[src/rtl/axil_shadow_merge_if.sv]
// AXI-Lite bus bundle used on both the slave and master sides of axil_shadow_merge.
// The master modport drives a request; the slave modport answers it.
interface axil_shadow_merge_if #(
    parameter int ADDR_W = 32,
    parameter int DATA_W = 32
);
    localparam int STRB_W = DATA_W / 8;

    logic              AWVALID;
    logic              AWREADY;
    logic [ADDR_W-1:0] AWADDR;
    logic              WVALID;
    logic              WREADY;
    logic [DATA_W-1:0] WDATA;
    logic [STRB_W-1:0] WSTRB;
    logic              BVALID;
    logic              BREADY;
    logic [1:0]        BRESP;
    logic              ARVALID;
    logic              ARREADY;
    logic [ADDR_W-1:0] ARADDR;
    logic              RVALID;
    logic              RREADY;
    logic [DATA_W-1:0] RDATA;
    logic [1:0]        RRESP;

    modport master (
        output AWVALID, AWADDR, WVALID, WDATA, WSTRB, BREADY, ARVALID, ARADDR, RREADY,
        input  AWREADY, WREADY, BVALID, BRESP, ARREADY, RVALID, RDATA, RRESP
    );

    modport slave (
        input  AWVALID, AWADDR, WVALID, WDATA, WSTRB, BREADY, ARVALID, ARADDR, RREADY,
        output AWREADY, WREADY, BVALID, BRESP, ARREADY, RVALID, RDATA, RRESP
    );
endinterface

[src/rtl/axil_shadow_merge.sv]
// AXI-Lite bridge that merges partial-strobe writes into a shadow register file and
// forwards full-word writes downstream when a commit lane is touched.
// Optional macro SHADOW_READ_EN: serve in-range reads from the shadow copy.
module axil_shadow_merge #(
    parameter int                  N_REGS       = 8,
    parameter int                  DATA_W       = 32,
    parameter int                  ADDR_W       = 32,
    parameter logic [DATA_W/8-1:0] COMMIT_LANES = 'b1
) (
    input logic                i_clk,
    input logic                i_reset,
    axil_shadow_merge_if.slave  s_axil,
    axil_shadow_merge_if.master m_axi
);
    localparam int STRB_W = DATA_W / 8;
    localparam int LSB_W  = $clog2(STRB_W);
    localparam int IDX_W  = $clog2(N_REGS);
    localparam int WORD_W = ADDR_W - LSB_W;

    typedef enum logic [1:0] {W_IDLE, W_FWD, W_WAIT_B, W_RESP} wstate_t;

    wstate_t           r_wstate;
    wstate_t           w_wstate_next;

    logic [DATA_W-1:0] r_shadow [N_REGS];
    logic              r_aw_held;
    logic              r_w_held;
    logic [WORD_W-1:0] r_aw_word;
    logic [DATA_W-1:0] r_wdata;
    logic [STRB_W-1:0] r_wstrb;
    logic [IDX_W-1:0]  r_idx;
    logic [DATA_W-1:0] r_pending;
    logic              r_m_awvalid;
    logic              r_m_wvalid;
    logic              r_bvalid;
    logic [1:0]        r_bresp;

    logic              w_awready;
    logic              w_wready;
    logic              w_aw_fire;
    logic              w_w_fire;
    logic              w_decide;
    logic [WORD_W-1:0] w_word;
    logic [IDX_W-1:0]  w_idx;
    logic [DATA_W-1:0] w_wdata;
    logic [STRB_W-1:0] w_wstrb;
    logic [DATA_W-1:0] w_mask;
    logic [DATA_W-1:0] w_merged;
    logic              w_in_range;
    logic              w_commit;
    logic              w_unused;

    assign w_awready = (r_wstate == W_IDLE) && !r_aw_held;
    assign w_wready  = (r_wstate == W_IDLE) && !r_w_held;
    assign w_aw_fire = s_axil.AWVALID && w_awready;
    assign w_w_fire  = s_axil.WVALID && w_wready;

    // A beat arriving this cycle counts as held, so the decision lands on the accepting edge.
    assign w_word   = r_aw_held ? r_aw_word : s_axil.AWADDR[ADDR_W-1:LSB_W];
    assign w_wdata  = r_w_held ? r_wdata : s_axil.WDATA;
    assign w_wstrb  = r_w_held ? r_wstrb : s_axil.WSTRB;
    assign w_idx    = w_word[IDX_W-1:0];
    assign w_decide = (r_wstate == W_IDLE) && (r_aw_held || w_aw_fire) && (r_w_held || w_w_fire);

    always_comb begin
        w_mask = '0;
        for (int b = 0; b < STRB_W; b++) begin
            w_mask[b*8 +: 8] = {8{w_wstrb[b]}};
        end
    end

    assign w_merged   = (r_shadow[w_idx] & ~w_mask) | (w_wdata & w_mask);
    assign w_in_range = (w_word < WORD_W'(N_REGS));
    assign w_commit   = |(w_wstrb & COMMIT_LANES);

    assign s_axil.AWREADY = w_awready;
    assign s_axil.WREADY  = w_wready;
    assign s_axil.BVALID  = r_bvalid;
    assign s_axil.BRESP   = r_bresp;

    assign m_axi.AWVALID = r_m_awvalid;
    assign m_axi.AWADDR  = ADDR_W'({r_idx, {LSB_W{1'b0}}});
    assign m_axi.WVALID  = r_m_wvalid;
    assign m_axi.WDATA   = r_pending;
    assign m_axi.WSTRB   = '1;
    assign m_axi.BREADY  = (r_wstate == W_WAIT_B);

    assign w_unused = &{1'b0, s_axil.AWADDR[LSB_W-1:0]};

    always_ff @(posedge i_clk) begin
        if (i_reset) begin
            r_wstate <= W_IDLE;
        end else begin
            r_wstate <= w_wstate_next;
        end
    end

    always_comb begin
        w_wstate_next = r_wstate;
        case (r_wstate)
            W_IDLE: begin
                if (w_decide) begin
                    w_wstate_next = (w_in_range && w_commit) ? W_FWD : W_RESP;
                end
            end
            W_FWD: begin
                if ((!r_m_awvalid || m_axi.AWREADY) && (!r_m_wvalid || m_axi.WREADY)) begin
                    w_wstate_next = W_WAIT_B;
                end
            end
            W_WAIT_B: begin
                if (m_axi.BVALID) begin
                    w_wstate_next = W_RESP;
                end
            end
            W_RESP: begin
                if (s_axil.BREADY) begin
                    w_wstate_next = W_IDLE;
                end
            end
            default: w_wstate_next = W_IDLE;
        endcase
    end

    // Shadow is only touched on a local merge or after an OKAY from downstream.
    always_ff @(posedge i_clk) begin
        if (i_reset) begin
            r_aw_held   <= 1'b0;
            r_w_held    <= 1'b0;
            r_aw_word   <= '0;
            r_wdata     <= '0;
            r_wstrb     <= '0;
            r_idx       <= '0;
            r_pending   <= '0;
            r_m_awvalid <= 1'b0;
            r_m_wvalid  <= 1'b0;
            r_bvalid    <= 1'b0;
            r_bresp     <= 2'b00;
            for (int i = 0; i < N_REGS; i++) begin
                r_shadow[i] <= '0;
            end
        end else begin
            if (w_aw_fire) begin
                r_aw_held <= 1'b1;
                r_aw_word <= s_axil.AWADDR[ADDR_W-1:LSB_W];
            end
            if (w_w_fire) begin
                r_w_held <= 1'b1;
                r_wdata  <= s_axil.WDATA;
                r_wstrb  <= s_axil.WSTRB;
            end
            case (r_wstate)
                W_IDLE: begin
                    if (w_decide) begin
                        r_idx     <= w_idx;
                        r_pending <= w_merged;
                        if (!w_in_range) begin
                            r_bresp  <= 2'b11;
                            r_bvalid <= 1'b1;
                        end else if (!w_commit) begin
                            r_shadow[w_idx] <= w_merged;
                            r_bresp         <= 2'b00;
                            r_bvalid        <= 1'b1;
                        end else begin
                            r_m_awvalid <= 1'b1;
                            r_m_wvalid  <= 1'b1;
                        end
                    end
                end
                W_FWD: begin
                    if (m_axi.AWREADY) begin
                        r_m_awvalid <= 1'b0;
                    end
                    if (m_axi.WREADY) begin
                        r_m_wvalid <= 1'b0;
                    end
                end
                W_WAIT_B: begin
                    if (m_axi.BVALID) begin
                        r_bresp  <= m_axi.BRESP;
                        r_bvalid <= 1'b1;
                        if (m_axi.BRESP == 2'b00) begin
                            r_shadow[r_idx] <= r_pending;
                        end
                    end
                end
                W_RESP: begin
                    if (s_axil.BREADY) begin
                        r_bvalid  <= 1'b0;
                        r_aw_held <= 1'b0;
                        r_w_held  <= 1'b0;
                    end
                end
                default: begin
                end
            endcase
        end
    end

`ifdef SHADOW_READ_EN
    typedef enum logic [1:0] {R_IDLE, R_LOCAL, R_FWD_AR, R_FWD_R} rstate_t;

    rstate_t           r_rstate;
    rstate_t           w_rstate_next;
    logic [DATA_W-1:0] r_rdata;
    logic [ADDR_W-1:0] r_araddr;
    logic              r_m_arvalid;
    logic [WORD_W-1:0] w_ar_word;
    logic              w_ar_in_range;

    assign w_ar_word     = s_axil.ARADDR[ADDR_W-1:LSB_W];
    assign w_ar_in_range = (w_ar_word < WORD_W'(N_REGS));

    assign s_axil.ARREADY = (r_rstate == R_IDLE);
    assign m_axi.ARVALID  = r_m_arvalid;
    assign m_axi.ARADDR   = r_araddr;
    assign s_axil.RVALID  = (r_rstate == R_LOCAL) || ((r_rstate == R_FWD_R) && m_axi.RVALID);
    assign s_axil.RDATA   = (r_rstate == R_LOCAL) ? r_rdata : m_axi.RDATA;
    assign s_axil.RRESP   = (r_rstate == R_LOCAL) ? 2'b00 : m_axi.RRESP;
    assign m_axi.RREADY   = (r_rstate == R_FWD_R) && s_axil.RREADY;

    always_comb begin
        w_rstate_next = r_rstate;
        case (r_rstate)
            R_IDLE: begin
                if (s_axil.ARVALID) begin
                    w_rstate_next = w_ar_in_range ? R_LOCAL : R_FWD_AR;
                end
            end
            R_LOCAL: begin
                if (s_axil.RREADY) begin
                    w_rstate_next = R_IDLE;
                end
            end
            R_FWD_AR: begin
                if (m_axi.ARREADY) begin
                    w_rstate_next = R_FWD_R;
                end
            end
            R_FWD_R: begin
                if (m_axi.RVALID && s_axil.RREADY) begin
                    w_rstate_next = R_IDLE;
                end
            end
            default: w_rstate_next = R_IDLE;
        endcase
    end

    // Out-of-range reads are replayed downstream; the reply is passed straight back.
    always_ff @(posedge i_clk) begin
        if (i_reset) begin
            r_rstate    <= R_IDLE;
            r_rdata     <= '0;
            r_araddr    <= '0;
            r_m_arvalid <= 1'b0;
        end else begin
            r_rstate <= w_rstate_next;
            if ((r_rstate == R_IDLE) && s_axil.ARVALID) begin
                if (w_ar_in_range) begin
                    r_rdata <= r_shadow[w_ar_word[IDX_W-1:0]];
                end else begin
                    r_araddr    <= s_axil.ARADDR;
                    r_m_arvalid <= 1'b1;
                end
            end
            if ((r_rstate == R_FWD_AR) && m_axi.ARREADY) begin
                r_m_arvalid <= 1'b0;
            end
        end
    end
`else
    assign m_axi.ARVALID  = s_axil.ARVALID;
    assign m_axi.ARADDR   = s_axil.ARADDR;
    assign s_axil.ARREADY = m_axi.ARREADY;
    assign s_axil.RVALID  = m_axi.RVALID;
    assign s_axil.RDATA   = m_axi.RDATA;
    assign s_axil.RRESP   = m_axi.RRESP;
    assign m_axi.RREADY   = s_axil.RREADY;
`endif
endmodule
[src/flat_wrapper.sv]
// flat-port wrapper written by rule: the top's interface ports become plain ports
module axil_shadow_merge_flat 
#(
    parameter int                  N_REGS       = 8,
    parameter int                  DATA_W       = 32,
    parameter int                  ADDR_W       = 32,
    parameter logic [DATA_W/8-1:0] COMMIT_LANES = 'b1
)
  (i_clk, i_reset, s_axil_AWVALID, s_axil_AWADDR, s_axil_WVALID, s_axil_WDATA, s_axil_WSTRB, s_axil_BREADY, s_axil_ARVALID, s_axil_ARADDR, s_axil_RREADY, s_axil_AWREADY, s_axil_WREADY, s_axil_BVALID, s_axil_BRESP, s_axil_ARREADY, s_axil_RVALID, s_axil_RDATA, s_axil_RRESP, m_axi_AWVALID, m_axi_AWADDR, m_axi_WVALID, m_axi_WDATA, m_axi_WSTRB, m_axi_BREADY, m_axi_ARVALID, m_axi_ARADDR, m_axi_RREADY, m_axi_AWREADY, m_axi_WREADY, m_axi_BVALID, m_axi_BRESP, m_axi_ARREADY, m_axi_RVALID, m_axi_RDATA, m_axi_RRESP);
  axil_shadow_merge_if #(.ADDR_W(ADDR_W), .DATA_W(DATA_W)) s_axil_i ();
  axil_shadow_merge_if #(.ADDR_W(ADDR_W), .DATA_W(DATA_W)) m_axi_i ();
  input logic i_clk;
  input logic i_reset;
  input wire logic [$bits(s_axil_i.AWVALID)-1:0] s_axil_AWVALID;
  input wire logic [$bits(s_axil_i.AWADDR)-1:0] s_axil_AWADDR;
  input wire logic [$bits(s_axil_i.WVALID)-1:0] s_axil_WVALID;
  input wire logic [$bits(s_axil_i.WDATA)-1:0] s_axil_WDATA;
  input wire logic [$bits(s_axil_i.WSTRB)-1:0] s_axil_WSTRB;
  input wire logic [$bits(s_axil_i.BREADY)-1:0] s_axil_BREADY;
  input wire logic [$bits(s_axil_i.ARVALID)-1:0] s_axil_ARVALID;
  input wire logic [$bits(s_axil_i.ARADDR)-1:0] s_axil_ARADDR;
  input wire logic [$bits(s_axil_i.RREADY)-1:0] s_axil_RREADY;
  output wire logic [$bits(s_axil_i.AWREADY)-1:0] s_axil_AWREADY;
  output wire logic [$bits(s_axil_i.WREADY)-1:0] s_axil_WREADY;
  output wire logic [$bits(s_axil_i.BVALID)-1:0] s_axil_BVALID;
  output wire logic [$bits(s_axil_i.BRESP)-1:0] s_axil_BRESP;
  output wire logic [$bits(s_axil_i.ARREADY)-1:0] s_axil_ARREADY;
  output wire logic [$bits(s_axil_i.RVALID)-1:0] s_axil_RVALID;
  output wire logic [$bits(s_axil_i.RDATA)-1:0] s_axil_RDATA;
  output wire logic [$bits(s_axil_i.RRESP)-1:0] s_axil_RRESP;
  output wire logic [$bits(m_axi_i.AWVALID)-1:0] m_axi_AWVALID;
  output wire logic [$bits(m_axi_i.AWADDR)-1:0] m_axi_AWADDR;
  output wire logic [$bits(m_axi_i.WVALID)-1:0] m_axi_WVALID;
  output wire logic [$bits(m_axi_i.WDATA)-1:0] m_axi_WDATA;
  output wire logic [$bits(m_axi_i.WSTRB)-1:0] m_axi_WSTRB;
  output wire logic [$bits(m_axi_i.BREADY)-1:0] m_axi_BREADY;
  output wire logic [$bits(m_axi_i.ARVALID)-1:0] m_axi_ARVALID;
  output wire logic [$bits(m_axi_i.ARADDR)-1:0] m_axi_ARADDR;
  output wire logic [$bits(m_axi_i.RREADY)-1:0] m_axi_RREADY;
  input wire logic [$bits(m_axi_i.AWREADY)-1:0] m_axi_AWREADY;
  input wire logic [$bits(m_axi_i.WREADY)-1:0] m_axi_WREADY;
  input wire logic [$bits(m_axi_i.BVALID)-1:0] m_axi_BVALID;
  input wire logic [$bits(m_axi_i.BRESP)-1:0] m_axi_BRESP;
  input wire logic [$bits(m_axi_i.ARREADY)-1:0] m_axi_ARREADY;
  input wire logic [$bits(m_axi_i.RVALID)-1:0] m_axi_RVALID;
  input wire logic [$bits(m_axi_i.RDATA)-1:0] m_axi_RDATA;
  input wire logic [$bits(m_axi_i.RRESP)-1:0] m_axi_RRESP;
  assign s_axil_i.AWVALID = s_axil_AWVALID;
  assign s_axil_i.AWADDR = s_axil_AWADDR;
  assign s_axil_i.WVALID = s_axil_WVALID;
  assign s_axil_i.WDATA = s_axil_WDATA;
  assign s_axil_i.WSTRB = s_axil_WSTRB;
  assign s_axil_i.BREADY = s_axil_BREADY;
  assign s_axil_i.ARVALID = s_axil_ARVALID;
  assign s_axil_i.ARADDR = s_axil_ARADDR;
  assign s_axil_i.RREADY = s_axil_RREADY;
  assign s_axil_AWREADY = s_axil_i.AWREADY;
  assign s_axil_WREADY = s_axil_i.WREADY;
  assign s_axil_BVALID = s_axil_i.BVALID;
  assign s_axil_BRESP = s_axil_i.BRESP;
  assign s_axil_ARREADY = s_axil_i.ARREADY;
  assign s_axil_RVALID = s_axil_i.RVALID;
  assign s_axil_RDATA = s_axil_i.RDATA;
  assign s_axil_RRESP = s_axil_i.RRESP;
  assign m_axi_AWVALID = m_axi_i.AWVALID;
  assign m_axi_AWADDR = m_axi_i.AWADDR;
  assign m_axi_WVALID = m_axi_i.WVALID;
  assign m_axi_WDATA = m_axi_i.WDATA;
  assign m_axi_WSTRB = m_axi_i.WSTRB;
  assign m_axi_BREADY = m_axi_i.BREADY;
  assign m_axi_ARVALID = m_axi_i.ARVALID;
  assign m_axi_ARADDR = m_axi_i.ARADDR;
  assign m_axi_RREADY = m_axi_i.RREADY;
  assign m_axi_i.AWREADY = m_axi_AWREADY;
  assign m_axi_i.WREADY = m_axi_WREADY;
  assign m_axi_i.BVALID = m_axi_BVALID;
  assign m_axi_i.BRESP = m_axi_BRESP;
  assign m_axi_i.ARREADY = m_axi_ARREADY;
  assign m_axi_i.RVALID = m_axi_RVALID;
  assign m_axi_i.RDATA = m_axi_RDATA;
  assign m_axi_i.RRESP = m_axi_RRESP;
  axil_shadow_merge #(.N_REGS(N_REGS), .DATA_W(DATA_W), .ADDR_W(ADDR_W), .COMMIT_LANES(COMMIT_LANES)) u_core (.i_clk(i_clk), .i_reset(i_reset), .s_axil(s_axil_i), .m_axi(m_axi_i));
endmodule
[config.mk]
export PLATFORM = asap7
export DESIGN_NAME = axil_shadow_merge_flat
export DESIGN_NICKNAME = d
export VERILOG_FILES = /design/src/rtl/axil_shadow_merge_if.sv /design/src/rtl/axil_shadow_merge.sv /design/src/flat_wrapper.sv
export SDC_FILE = /design/constraint.sdc
export NUM_CORES = 1
export LEC_CHECK = 0
export BUFFER_PORTS_ARGS = -buffer_cell BUFx2_ASAP7_75t_R
export CORE_ASPECT_RATIO = 1.2
export CORE_MARGIN = 1.5
export CORE_UTILIZATION = 65
export CORNER = TC
export CTS_BUF_LIST = BUFx8_ASAP7_75t_R
export CTS_CLUSTER_SIZE = 30
export DETAILED_ROUTE_END_ITERATION = 8
export PLACE_DENSITY_LB_ADDON = 0.08
export REMOVE_ABC_BUFFERS = 1
export SLEW_MARGIN = 20
export SYNTH_ARGS = -nofsm -noshare
export SYNTH_HDL_FRONTEND = slang
export SYNTH_SLANG_ARGS = --single-unit
[constraint.sdc]
# times in ps, capacitances in fF
create_clock -name i_clk -period 630 [get_ports i_clk]
set_input_delay 94.5 -clock i_clk [delete_from_list [all_inputs] [get_ports i_clk]]
set_output_delay 94.5 -clock i_clk [all_outputs]
set_load 2 [all_outputs]
Word-level counts from Yosys, hierarchy flattened

Memory sizes are Yosys's and may differ from the RTL's.
Index checks and enable logic that the tools add are counted.

Bits in registers: 110
Bits in latches: 0
Memory bits (writable): 256
Memory bits (read-only): 0
Input port bits: 148
Output and inout bits: 146
Word-level logic and storage cells: 111
Memories: 1

Memory list:

| name            | words | bits a word | rd ports | clocked after memory_dff | wr ports | RTL line                | RTL |
|---|---|---|---|---|---|---|---|
| u_core.r_shadow | 8     | 32          | 1        | 0                        | 8        | axil_shadow_merge.sv:25 | `logic [DATA_W-1:0] r_shadow [N_REGS];` |

Add/sub/neg operators: 0
$mul: 0
Divide/modulo/power cells: 0
Magnitude comparators: 1
Equal/unequal tests: 12
Shift-type cells: 0
Multiplexer cells: 52
Bitwise gates (word level): 4
Reductions and logical operators: 29

Operators by type and width:

| kind                  | number |
|---|---|
| $mux W32              | 3 |
| $and A32 B32 Y32      | 2 |
| $reduce_or A32 Y1     | 2 |
| $not A32 Y32          | 1 |
| $or A32 B32 Y32       | 1 |
| $mux W1               | 31 |
| $lt A30 B4 Y1 const B | 1 |
| $mux W30              | 1 |
| $mux W2               | 9 |
| $reduce_and A5 Y1     | 3 |
| $ne A2 B1 Y1 const B  | 5 |
| $logic_and A1 B1 Y1   | 8 |
| $pmux W2 S4           | 1 |
| $reduce_and A4 Y1     | 2 |
| $mux W3               | 2 |
| $ne A2 B2 Y1 const B  | 3 |
| $eq A2 B2 Y1 const B  | 2 |
| $logic_not A1 Y1      | 4 |
| $logic_not A2 Y1      | 2 |
| $logic_or A1 B1 Y1    | 4 |
| $mux W4               | 1 |
| $pmux W1 S2           | 2 |
| $pmux W2 S2           | 1 |
| $reduce_bool A2 Y1    | 2 |
| 5 further kinds       | 5 |

Logic depth before layout (Yosys ltp)

Depth in word-level cells: 13
Mapped depth: 11
Gate-level depth less buffers: 7

Worst setup path before layout

OpenSTA, ideal clock, no wires.

Path type: input-to-reg
From: in i_reset
To: mem u_core.r_shadow[0][31]
Library setup time: 19.2 ps
Arrival time: 369.0 ps
Required time: 610.8 ps
Slack: 241.8 ps
Cell stages on the path: 10
Buffers on the path: 3
Path through: BUFx3 OR2x2 OR5x1 OA211x2 AND5x1 OA21x2 BUFx6f BUFx12f NOR3x1 AO21x2

RTL lines:

| item        | RTL line                | RTL |
|---|---|---|
| from (decl) | flat_wrapper.sv:13      | `input logic i_reset;` |
| to (decl)   | axil_shadow_merge.sv:25 |  |

==> flow_summary.ini <==
[sta]
skew_ps = 5.71
timing.fmax_ghz = 1.94
finalHoldViolCount = 0
relSlewSlack_pct = 18.8
whs_ps = 39.0
final_max_slew_viol_count = 0
period_needed_ps = 517
setup_viol = 0
rsz0062_at_grt = no
period_share_pct = 82.0
worst_slew_pin_slew_ps = 260

[final_layout]
antenna_cells = 0
drive_above_1_share_pct = 32.6
synthToLayoutAreaGrowth_pct = 1.21
num-nets-final = 2162
final_common_cell = DFFHQNx1
utilization_pct = 66.3
final_cell_mix = DFFHQNx1 (365), NOR3x1 (257), AO21x1 (219), AND3x1 (167), OA21x2 (134)

[clock_network]
ctsHoldBuffers = 0
tritoncts = built
cts_sinks = 366
htreeDepth = 2
path_clk_slew_ps = 16
cts_buffers = 43
cts_root_buf = BUFx8
clk_latency_ps = 86
cts_resized = 0
clock_path_buffers = 3
cts_setup_buffers = 0

[yosys]
async_reset_ff_share_pct = 0
synth_area_leaders = DFFHQNx1 (37%), NOR3x1 (14%), AO21x1 (6.6%), BUFx2 (6.2%), AND3x1 (5.1%)
ys_seq_area_share_pct = 36.9
synth_top_area_share_pct = 36.9
ys_ff_latch = 366
synthesis.yosys.warnings = 1
synth-main-ff-cell = DFFHQNx1
synth_area_leader_cell = DFFHQNx1
netlist_instances = 2086
synth_area_sq_um = 289
syn_avg_cell_area_sq_um = 0.139
ys_types = 37

[flow_run]
maxCapViolCount = 0

[pwr]
power_frac_seq_pct = 38.7
sw_frac_of_total_pct = 34.5
p_comb_share_pct = 38.0
clkPwrFrac_pct = 23.4
peakVddDrop_uv = 2300
power_density_nw_per_um2 = 7570
leakagePower_nw = 256
p_total_mw = 2.22
p_sw_mw = 0.763
internal_power_mw = 1.45

[global_route]
grt_max_degree = 101
first_global_vias = 17805
overflow = 0
grt_pass1_wl_um = 9960
globalRouteTotalUtil_pct = 13.3

[critical_path]
worstPathRequired_ps = 708
worstSetupPathType = flip-flop to flip-flop
endpoint_kind = flip-flop
crit_arrival_ps = 595
worstPathMaxFanout = 38
critPathLaunchType = flip-flop

[route]
via_per_inst = 8.91
wl_per_cell_um = 3.00
wl_um = 6620
drc = 0
antenna_left = 0
drt_pass1_iterations = 4
vias = 19693
dr.first_iter.drc_count = 402

[floorplan]
core_region_area_sq_um = 441
io-pin-count = 294
die_w_um = 22.3
die_y_um = 26.1
die_area_sq_um = 581
row_count = 85
start_util_pct = 65.5

[status]
outcome = finished clean

[placement]
post-dp-hpwl_um = 4040
numPortBuffers = 118
place_congestion = 0.555

[min_path]
worstHoldPathType = input port to flip-flop
state kept, by name (all words and copies together), names as in the netlist:
signal / count
u_core.r_aw_word: 30
u_core.r_aw_held: 1
u_core.r_wstate: 2
u_core.r_wdata: 32
u_core.m_axi.WDATA: 32
u_core.r_shadow: 256
u_core.r_idx: 3
u_core.r_w_held: 1
u_core.s_axil.BVALID: 1
u_core.s_axil.BRESP: 2
u_core.r_wstrb: 4
u_core.m_axi.AWVALID: 1
u_core.m_axi.WVALID: 1
path summary, 6_finish.rpt:
path / start / endpoint / slack, ps / cells past startpoint
worst max register to register: u_core.r_wstate[0] / u_core.r_shadow[5][7] / 113 / 9
worst min register to register: u_core.m_axi.WDATA[19] / u_core.m_axi.WDATA[19] / 66 / 1
worst max-delay path: u_core.r_wstate[0] / u_core.r_shadow[5][7] / 113 / 9
worst min-delay path: m_axi_AWREADY / u_core.m_axi.AWVALID / 39 / 3
power by group through the flow:
stage	Combinational, mW	Clock, mW	Sequential, mW
floorplan	0.697	0	0.883
global route	0.878	0.542	0.860
detailed placement	0.827	0	0.879
global placement	0.823	0	0.878
CTS	0.830	0.520	0.857
finish	0.841	0.518	0.857
cell type report:
class / instances / area (sq um)
sequential: 366 / 107
multi-input combinational: 1349 / 153
inverter: 57 / 2.54
tap: 170 / 4.96
clock inverter: 20 / 0.977
timing repair buffer: 164 / 14.7
fill: 2212 / 149
tie: 33 / 1.44
clock buffer: 50 / 8.75
synth_stat cells (3+ instances only):
library cell / instances
BUFx6f: 23
NOR2x1: 40
NAND2x1: 113
BUFx3: 27
OR2x2: 3
INVx1: 55
BUFx4: 4
BUFx2: 244
DFFHQNx1: 366
AOI21x1: 8
AOI211x1: 38
AO221x1: 3
AND4x1: 8
OA211x2: 76
OA33x2: 61
AND3x1: 167
OA21x2: 134
AND5x1: 4
OR4x1: 10
AO21x1: 219
BUFx12f: 12
OR3x1: 8
AO21x2: 119
AND2x2: 43
NOR3x1: 257
AOI22x1: 31
metal layers:
| layer | wire length, um | vias up | GRT usage (%) |
|---|---|---|---|
| M1 | - | 7255 | - |
| M2 | 2400 | 10798 | 30.3 |
| M3 | 2940 | 1300 | 24.6 |
| M4 | 889 | 250 | 5.43 |
| M5 | 232 | 78 | 2.91 |
| M6 | 160 | 12 | 3.04 |
| M7 | 0 | - | 0 |
cells by family after synthesis:
family | share of synthesized area, %
AO/OA/AOI/OAI | 26.3
AND/OR/NAND/NOR | 26.5
buffers and inverters | 10.3
flip-flops | 36.9
other | 0.0303
metrics by stage:
| stage | worst slack, ps | std cells | cell area [sq um] | setup TNS, ps |
|---|---|---|---|---|
| 4_1_cts | 120 | 2207 | 292 | 0 |
| 3_5_place_dp | 85.4 | 2137 | 282 | 0 |
| 6_report | 113 | 2209 | 293 | 0 |
| 3_3_place_gp | 89.1 | 2137 | 282 | 0 |
| 5_1_grt | 103 | 2209 | 293 | 0 |
| 2_1_floorplan | -158 | 1805 | 263 | -38615 |
worst max-delay path: stages, from the launching register on:
cell,delay (ps)
DFFHQNx1,90
INVx1,51
OR5x1,55
BUFx3,56
OR3x1,44
NAND2x1,17
OA21x2,62
BUFx3,59
NOR3x1,29
AO21x2,30
Power figures use the tool's default switching activity.
